--- src/rtl/guess_evaluator.sv ---
// guess_evaluator: control stage around an external 4-bit magnitude comparator.
// Latches the secret and each guess onto the comparator operands, samples
// eq/gt/lt one cycle later, counts attempts and produces registered
// win/lose/hint results for the display stage.
`timescale 1ns/1ps
module guess_evaluator #(
  parameter int MAX_TRIES = 7
) (
  input  logic       clk,
  input  logic       rst,
  input  logic       load_secret,
  input  logic [3:0] secret_in,
  input  logic       guess_valid,
  input  logic [3:0] guess_in,
  output logic [3:0] cmp_a,
  output logic [3:0] cmp_b,
  input  logic       cmp_eq,
  input  logic       cmp_gt,
  input  logic       cmp_lt,
  output logic       busy,
  output logic       result_valid,
  output logic       hint_high,
  output logic       hint_low,
  output logic       win,
  output logic       lose,
  output logic [3:0] tries,
  output logic       cmp_err
);

  typedef enum logic [1:0] {
    S_IDLE,
    S_ARMED,
    S_COMPARE,
    S_DONE
  } state_t;

  state_t     state_q;
  logic [3:0] guess_q;
  logic [3:0] secret_q;
  logic [3:0] tries_q;
  logic       busy_q;
  logic       rv_q;
  logic       hint_high_q;
  logic       hint_low_q;
  logic       win_q;
  logic       lose_q;
  logic       err_q;

  logic [3:0] tries_d;
  logic       last_try_d;
  logic       onehot_d;

  // True when exactly one of the three comparator flags is set.
  function automatic logic is_onehot3(input logic e, input logic g, input logic l);
    return (e & ~g & ~l) | (~e & g & ~l) | (~e & ~g & l);
  endfunction

  // Attempt count after this evaluation and comparator sanity.
  always_comb begin
    tries_d    = tries_q + 4'd1;
    last_try_d = (({1'b0, tries_q} + 5'd1) == 5'(MAX_TRIES));
    onehot_d   = is_onehot3(cmp_eq, cmp_gt, cmp_lt);
  end

  // Round control FSM with all outputs registered; load_secret overrides every state.
  always_ff @(posedge clk or posedge rst) begin
    if (rst) begin
      state_q     <= S_IDLE;
      guess_q     <= 4'd0;
      secret_q    <= 4'd0;
      tries_q     <= 4'd0;
      busy_q      <= 1'b0;
      rv_q        <= 1'b0;
      hint_high_q <= 1'b0;
      hint_low_q  <= 1'b0;
      win_q       <= 1'b0;
      lose_q      <= 1'b0;
      err_q       <= 1'b0;
    end else begin
      rv_q <= 1'b0;
      if (load_secret) begin
        secret_q    <= secret_in;
        guess_q     <= 4'd0;
        tries_q     <= 4'd0;
        busy_q      <= 1'b0;
        hint_high_q <= 1'b0;
        hint_low_q  <= 1'b0;
        win_q       <= 1'b0;
        lose_q      <= 1'b0;
        err_q       <= 1'b0;
        state_q     <= S_ARMED;
      end else begin
        case (state_q)
          S_IDLE: begin
            state_q <= S_IDLE;
          end
          S_ARMED: begin
            if (guess_valid) begin
              guess_q <= guess_in;
              busy_q  <= 1'b1;
              state_q <= S_COMPARE;
            end
          end
          S_COMPARE: begin
            // Comparator has settled on guess_q/secret_q during this cycle.
            busy_q      <= 1'b0;
            rv_q        <= 1'b1;
            tries_q     <= tries_d;
            hint_high_q <= cmp_gt;
            hint_low_q  <= cmp_lt;
            if (!onehot_d) begin
              err_q <= 1'b1;
            end
            if (cmp_eq && onehot_d) begin
              win_q   <= 1'b1;
              state_q <= S_DONE;
            end else if (last_try_d) begin
              lose_q  <= 1'b1;
              state_q <= S_DONE;
            end else begin
              state_q <= S_ARMED;
            end
          end
          S_DONE: begin
            state_q <= S_DONE;
          end
          default: begin
            state_q <= S_IDLE;
          end
        endcase
      end
    end
  end

  assign cmp_a        = guess_q;
  assign cmp_b        = secret_q;
  assign busy         = busy_q;
  assign result_valid = rv_q;
  assign hint_high    = hint_high_q;
  assign hint_low     = hint_low_q;
  assign win          = win_q;
  assign lose         = lose_q;
  assign tries        = tries_q;
  assign cmp_err      = err_q;

endmodule

--- config.mk ---
export PLATFORM = asap7
export DESIGN_NAME = guess_evaluator
export DESIGN_NICKNAME = d
export VERILOG_FILES = /design/src/rtl/guess_evaluator.sv
export SDC_FILE = /design/constraint.sdc
export NUM_CORES = 1
export LEC_CHECK = 0
export BUFFER_PORTS_ARGS = -buffer_cell BUFx2_ASAP7_75t_R
export CAP_MARGIN = 5
export CORE_UTILIZATION = 55
export CORNER = TC
export DETAILED_ROUTE_END_ITERATION = 7
export HOLD_SLACK_MARGIN = 5.0
export PLACE_DENSITY = 0.8
export SLEW_MARGIN = 20
export SYNTH_ARGS = -nofsm -noshare
export SYNTH_HDL_FRONTEND = slang
export SYNTH_SLANG_ARGS = --single-unit
--- constraint.sdc ---
# times in ps, capacitances in fF
create_clock -name clk -period 400 [get_ports clk]
set_input_delay 20 -clock clk [delete_from_list [all_inputs] [get_ports clk]]
set_output_delay 20 -clock clk [all_outputs]
set_load 1 [all_outputs]
# == Word-level counts from Yosys, hierarchy flattened ==
# Index checks and enable logic that the tools add are counted.
# classes
addsub,2
eq_ne,7
muxes,29
bitwise,11
n_reduce_logical,13
# ops
op,n
$mux W4,5
$mux W1,18
$reduce_bool A2 Y1,5
$mux W2,4
$pmux W2 S4,1
$reduce_and A2 Y1,4
$and A1 B1 Y1,6
$add A4 B1 Y5 const B,1
$eq A5 B3 Y1 const B,1
$add A4 B1 Y4 const B,1
$eq A2 B2 Y1 const B,2
$ne A2 B2 Y1 const B,2
$ne A3 B3 Y1 const B,1
$not A1 Y1,3
$reduce_and A3 Y1,1
$reduce_bool A3 Y1,1
$eq A2 B1 Y1 const B,1
$logic_not A2 Y1,1
$or A1 B1 Y1,2
$pmux W1 S2,1
$logic_and A1 B1 Y1,1
# totals
ff_bits,21
input_bits,15
out_inout_bits,19
word_cells,73

# == Logic depth before layout (Yosys ltp) ==
# Gate-level depths: netlist of the first run.
# depth
ltp_word,9
ltp_mapped,5
depth_no_buf,4

# == Least setup slack after synthesis of the first run ==
# Ideal clock, no wire load.
# synth_timing
kind,flip-flop to flip-flop
startpoint,register state_q[1]
endpoint,"register busy_q, in the netlist busy"
setup_time_ps,20.4
t_arrival_ps,178.5
required_ps,379.6
setup_slack_ps,201.1
stages_incl_launch_ff,6
path_buffers,1
period_less_slack_ps,198.9
path_cell_list,DFFASRHQNx1 INVx4 OR3x1 BUFx6f NAND2x1 AND3x2
# synth_between
elab_chain_cells,3
elab_cells_between_ends,7
classes_between,eq/ne: 3; mux: 2; reduce/logical: 2
# synth_rtl
element,line_no,rtl
from (decl),37,state_t state_q;
from (signal assigned),68,state_q <= S_IDLE;
from (signal assigned),91,state_q <= S_ARMED;
from (signal assigned),95,state_q <= S_IDLE;
$eq A2 B2 Y1 / $eq A2 B1 Y1 (equally long branches),93,case (state_q)
"$pmux W1 S2, or another cell as far along",93,
$mux W1 / $reduce_and A2 Y1 (equally long branches),-,
to (signal assigned),85,busy_q <= 1'b0;
to (signal assigned),100,busy_q <= 1'b1;
to (signal assigned),106,busy_q <= 1'b0;
to (decl),41,logic busy_q;
# Parallel ways exist; a longest one is shown, timed or not.
# A chain may end at the register's enable or synchronous reset.

# == Worst setup path in the final report of the first run ==
# layout_timing
startpoint,register state_q[0]
endpoint,"register busy_q, in the netlist busy"
# Same word-level chain as after synthesis.

==> results.py, run 1 <==
metrics = {
    "placement": {
        "port_buffers": 33,
        "postPlaceCellArea_um2": 18.8,
        "dp_hpwl_um": 201,
        "dp_slack_ps": 172,
        "gp_congestion": 0.498,
    },
    "logic_synthesis": {
        "seq_area_frac_synth_pct": 53.4,
        "synth_warnings": 1,
        "yosysMostFrequentCell": "INVx1",
        "async_reset_ff_share_pct": 100,
        "synth_area_per_cell_um2": 0.148,
        "synth_area_leaders": "DFFASRHQNx1, OA211x2, INVx1",
        "yosysTopAreaCell": "DFFASRHQNx1",
        "syn-instance-count": 101,
        "synthTopCellsByCount": "INVx1, DFFASRHQNx1, NAND2x1, OA211x2, OA21x2",
        "ys_ff_latch": 21,
        "yosysTopAreaCellShare_pct": 53.4,
        "synth_ff_type": "DFFASRHQNx1",
        "synth_area_um2": 14.9,
        "ys_types": 24,
    },
    "route": {
        "vias": 1106,
        "ant_nets": 0,
        "dr.pass1.iters": 2,
        "wl_per_cell_um": 1.33,
        "viasPerCell": 5.40,
        "first_iter_violations": 25,
        "drc_errors": 0,
        "routed_wl_um": 272,
    },
    "finish": {
        "fill_cells": 109,
        "final_cell_area_um2": 20.3,
        "diodes": 0,
        "layout-drive-gt1-share_pct": 47.3,
        "nets": 185,
        "area_delta_synth_final_pct": 36.1,
        "regArea_um2": 7.96,
        "multi_input_area_um2": 5.28,
    },
    "floorplan": {
        "ios": 34,
        "num_rows": 18,
        "start_util_pct": 59.8,
        "core-area_um2": 24.9,
        "die_area_um2": 51.9,
        "fp.dieH_um": 7.21,
        "die_x_um": 7.21,
    },
    "global_routing": {
        "grt_pass1_vias": 1071,
        "grt_start_max_net_pins": 24,
        "grt_overflow": 0,
        "grt_util_all_layers_pct": 6.85,
        "grt_pass1_wl_um": 453,
    },
    "sta": {
        "setup_viol": 0,
        "skew_ps": 3.96,
        "fmax_ghz": 4.29,
        "final_max_slew_viol_count": 0,
        "rsz0062_at_grt": "false",
        "worst_slack_ps": 167,
        "fin_setup_tns_ps": 0,
        "finalCritPeriodShare_pct": 58.2,
        "worst_pin_slew_ps": 171,
        "hold_viol_final": 0,
        "hold_slack_ps": 6.74,
        "slew_headroom_pct": 46.6,
        "fin_crit_ps": 233,
    },
    "worst_setup_path": {
        "critPathLaunchType": "flip-flop",
        "worst-endpoint-arrival_ps": 263,
        "crit_path_max_fanout": 11,
        "required_ps": 430,
        "worstSetupPathType": "reg -> reg",
        "critPathCaptureType": "flip-flop",
    },
    "pwr": {
        "combPwrFrac_pct": 22.7,
        "p_seq_share_pct": 44.1,
        "p_total_w": 0.000111,
        "p_int_w": 0.0000764,
        "power_switching_share_pct": 30.9,
        "clkPwrFrac_pct": 33.3,
        "ir_worst_vdd_mv": 3.27,
        "p_leak_nw": 14.0,
        "p_sw_w": 0.0000342,
        "p_per_area_nw_per_um2": 5450,
    },
    "clock_tree": {
        "clkSlewWorstSetupHoldPaths_ps": 36,
        "cts_tree": "done",
        "clockRootBuffer": "BUFx2",
        "clk_latency_ps": 47,
        "cts.sinks": 21,
        "htree_levels": 1,
        "cts_buffers": 3,
        "cts_setup_buffers": 0,
        "cts_buffer_depth": 2,
    },
    "min_path": {
        "min_path_type": "in -> reg",
    },
    "run": {
        "drv_cap": 0,
    },
    "status": {
        "status": "complete, no violations",
    },
}
-- through the flow --
stage / util [%] / std cells
floorplan: - / 121
global placement: 75.3 / 186
detailed placement: 75.3 / 186
CTS: 80.8 / 203
global route: 81.4 / 205
finish: 81.4 / 205
-- per-layer routing --
metal / GRT usage (%) / routed length [um]
M2: 14.1 / 90
M7: 0 / 0
M3: 13.4 / 128
M5: 3.43 / 20
M4: 2.87 / 32
M6: 0 / 0
-- layout by cell type (no fill, tap or decap), drive strengths merged --
master / synthesis / routed
OAI21: 2 / 2
XNOR2: 3 / 3
OR3: 2 / 2
AND3: 3 / 3
OA21: 7 / 7
TIEHI: 1 / 21
DFFASRHQN: 21 / 21
AO21: 2 / 2
INV: 25 / 25
AND2: 3 / 3
NAND2: 11 / 11
AOI211: 1 / 1
AO32: 1 / 1
BUF: 4 / 52
OA211: 9 / 9
XOR2: 1 / 1
NOR2: 2 / 2
AND4: 3 / 3
-- cells by family after synthesis --
family / share of synthesized area, %
buffers and inverters: 10.9
other: 0.293
DFF: 53.4
xor gates and xnor gates: 4.30
AOI/OAI and AO/OA: 16.5
and+or+nand+nor: 14.6
-- what timing repair did --
action	CTS	global route
gates resized for setup	0	0
endpoints found under the hold margin	13	2
hold buffers	13	2
-- power groups by stage --
stage / combinational, W / clock (W) / sequential [W]
2_1_floorplan: 0.0000175 / 0 / 0.0000492
5_1_grt: 0.0000266 / 0.0000386 / 0.0000489
3_3_place_gp: 0.0000222 / 0 / 0.0000501
4_1_cts: 0.0000248 / 0.0000371 / 0.0000487
3_5_place_dp: 0.0000226 / 0 / 0.0000502
6_report: 0.0000251 / 0.0000368 / 0.0000487
-- worst paths after layout --
| kind | cells after the start | slack, ps | start | to |
|---|---|---|---|---|
| worst min register to register | 1 | 67 | cmp_err | cmp_err |
| max in group asynchronous | 2 | 360 | rst | lose |
| worst min-delay path | 3 | 7 | secret_in[1] | cmp_b[1] |
| worst max-delay path | 3 | 167 | state_q[0] | busy |
| worst max register to register | 3 | 167 | state_q[0] | busy |
| min in group asynchronous | 2 | 9 | rst | cmp_b[2] |
-- layout make-up --
cell class                      instances  share of cell area [%]
Tie cell                               21                    4.53
Clock buffer                            4                    2.08
Timing Repair Buffer                   48                    17.2
Multi-Input combinational cell         50                    26.0
Inverter                               25                    5.75
Sequential cell                        21                    39.2
Tap cell                               36                    5.17
-- flip-flops by register name, summed over array words and instances, names as in the netlist --
register,cells
busy,1
cmp_a,4
cmp_b,4
cmp_err,1
hint_high,1
hint_low,1
lose,1
result_valid,1
state_q,2
tries,4
win,1
-- worst max-delay path, stage by stage (launching register included) --
cell and delay [ps]:
DFFASRHQNx1 99, OR3x1 65, NAND2x1 21, AND3x2 29
No activity file was read; power rests on OpenSTA's default activity.
==> run 2, diff against run 1 <==
Settings changed: CORE_UTILIZATION 55 to 46, PLACE_DENSITY 0.8 to 0.72.
Clock period 400 ps to 200 ps, I/O delays scaled along.
==> results.py, run 2 (synthesized netlist as in run 1, its figures left out) <==
metrics = {
    "global_routing": {
        "grt_start_max_net_pins": 22,
        "grt_overflow": 0,
        "grt_pass1_vias": 1159,
        "grt_pass1_wl_um": 471,
        "grt_util_all_layers_pct": 6.15,
    },
    "pwr": {
        "ir_worst_vdd_mv": 6.18,
        "p_leak_nw": 16.1,
        "p_per_area_nw_per_um2": 9820,
    },
    "finish": {
        "diodes": 0,
        "layout_commonest_cell": "BUFx2",
        "fill_cells": 161,
        "nets": 203,
        "area_delta_synth_final_pct": 47.2,
        "multi_input_area_um2": 5.44,
        "layout-drive-gt1-share_pct": 52.9,
        "regArea_um2": 7.96,
        "final_cell_mix": "BUFx2, INVx1, DFFASRHQNx1, TIEHIx1, NAND2x1",
    },
    "placement": {
        "gp_congestion": 0.482,
        "dp_hpwl_um": 209,
        "port_buffers": 33,
        "dp_slack_ps": -13.6,
    },
    "floorplan": {
        "ios": 34,
        "num_rows": 20,
        "core-area_um2": 30.3,
        "die_x_um": 7.69,
        "start_util_pct": 49.2,
        "die_area_um2": 59.2,
        "fp.dieH_um": 7.69,
    },
    "clock_tree": {
        "clk_latency_ps": 47,
        "htree_levels": 1,
        "clockRootBuffer": "BUFx2",
        "cts_buffer_depth": 2,
        "cts.sinks": 21,
        "cts_tree": "done",
        "clkSlewWorstSetupHoldPaths_ps": 35,
        "cts_buffers": 3,
    },
    "sta": {
        "worst_slack_ps": 1.28,
        "setup_viol": 0,
        "slew_headroom_pct": 45.4,
        "hold_viol_final": 0,
        "skew_ps": 3.58,
        "worst_pin_slew_ps": 175,
        "fmax_ghz": 5.03,
        "rsz0062_at_grt": "true",
        "finalCritPeriodShare_pct": 99.4,
        "fin_crit_ps": 199,
        "fin_setup_tns_ps": 0,
        "final_max_slew_viol_count": 0,
    },
    "worst_setup_path": {
        "critPathLaunchType": "flip-flop",
        "required_ps": 232,
        "worstSetupPathType": "reg -> reg",
        "rrSetupSlack_ps": 1,
        "critPathCaptureType": "flip-flop",
        "crit_path_max_fanout": 7,
        "worst-endpoint-arrival_ps": 230,
    },
    "min_path": {
        "min_path_type": "in -> reg",
    },
    "route": {
        "routed_wl_um": 285,
        "vias": 1159,
        "ant_nets": 0,
        "dr.pass1.iters": 3,
        "wl_per_cell_um": 1.26,
        "drc_errors": 0,
        "first_iter_violations": 17,
        "viasPerCell": 5.11,
    },
    "status": {
        "status": "complete, no violations",
    },
    "run": {
        "drv_cap": 0,
    },
}
==> run 2: cell types whose count changed in the layout (fill, tap and decap cells not counted) <==
| cell | change |
|---|---|
| BUFx3 | +4 |
| OR3x2 | +1 |
| NAND2x1 | -1 |
| BUFx10 | -1 |
| NAND2x2 | +1 |
| BUFx6f | +3 |
| BUFx2 | +11 |
==> run 2: timing repair <==
item	4_1_cts	5_1_grt
pin swaps	0	2
endpoints found under the setup margin	7	7
hold endpoints to repair	36	5
hold buffers	20	5
gates resized for setup	1	1
cloned	0	1
setup buffers	1	2
==> run 2: worst paths after layout <==
check | depth (start not counted) | end | start
min | 3 | hint_high | cmp_gt
max | 4 | cmp_a[0] | state_q[1]
max in group asynchronous | 3 | hint_low | rst
min reg2reg | 2 | cmp_b[0] | cmp_b[0]
max reg2reg | 4 | cmp_a[0] | state_q[1]
min in group asynchronous | 3 | cmp_b[3] | rst
==> run 2: stage by stage <==
step	hold WS, ps	std cells	instance area (um2)	utilization, %	total power (W)
after floorplan	5.50	121	15.8	-	0.000133
after global routing	7.43	227	22.0	72.4	0.000224
after CTS	5.03	219	21.2	70.0	0.000211
after detailed placement	28.4	194	19.4	63.8	0.000149
after global placement	27.8	194	19.4	63.8	0.000148
final	11.3	227	22.0	72.4	0.000216
==> run 2: worst max-delay path: stages, from the launching register on <==
cell	delay, ps
DFFASRHQNx1	76
INVx4	17
OR3x2	48
NAND2x1	15
OA211x2	28
==> run 2: final cells by class <==
class                   count  area share (%)
multi-input cells          51            24.8
clock buffers               4            1.33
inverters                  25            5.31
flip-flops and latches     21            36.3
repair buffers             65            22.8
tie cells                  21            4.18
well taps                  40            5.31
==> run 2: where the power goes <==
| group | internal, W | switching (W) |
|---|---|---|
| logic | 0.0000334 | 0.0000284 |
| clock network | 0.0000205 | 0.0000372 |
| registers | 0.0000905 | 0.00000556 |
| total | 0.000144 | 0.0000712 |
==> run 2: per-layer routing <==
metal	GRT usage, %	up-vias	share of wire, %	wire [um]
M1	-	470	-	-
M2	11.7	610	36	104
M3	12.5	55	49	139
M4	2.47	24	7.0	20
M5	3.54	0	7.0	20
M6	0	0	0	0
M7	0	-	0	0
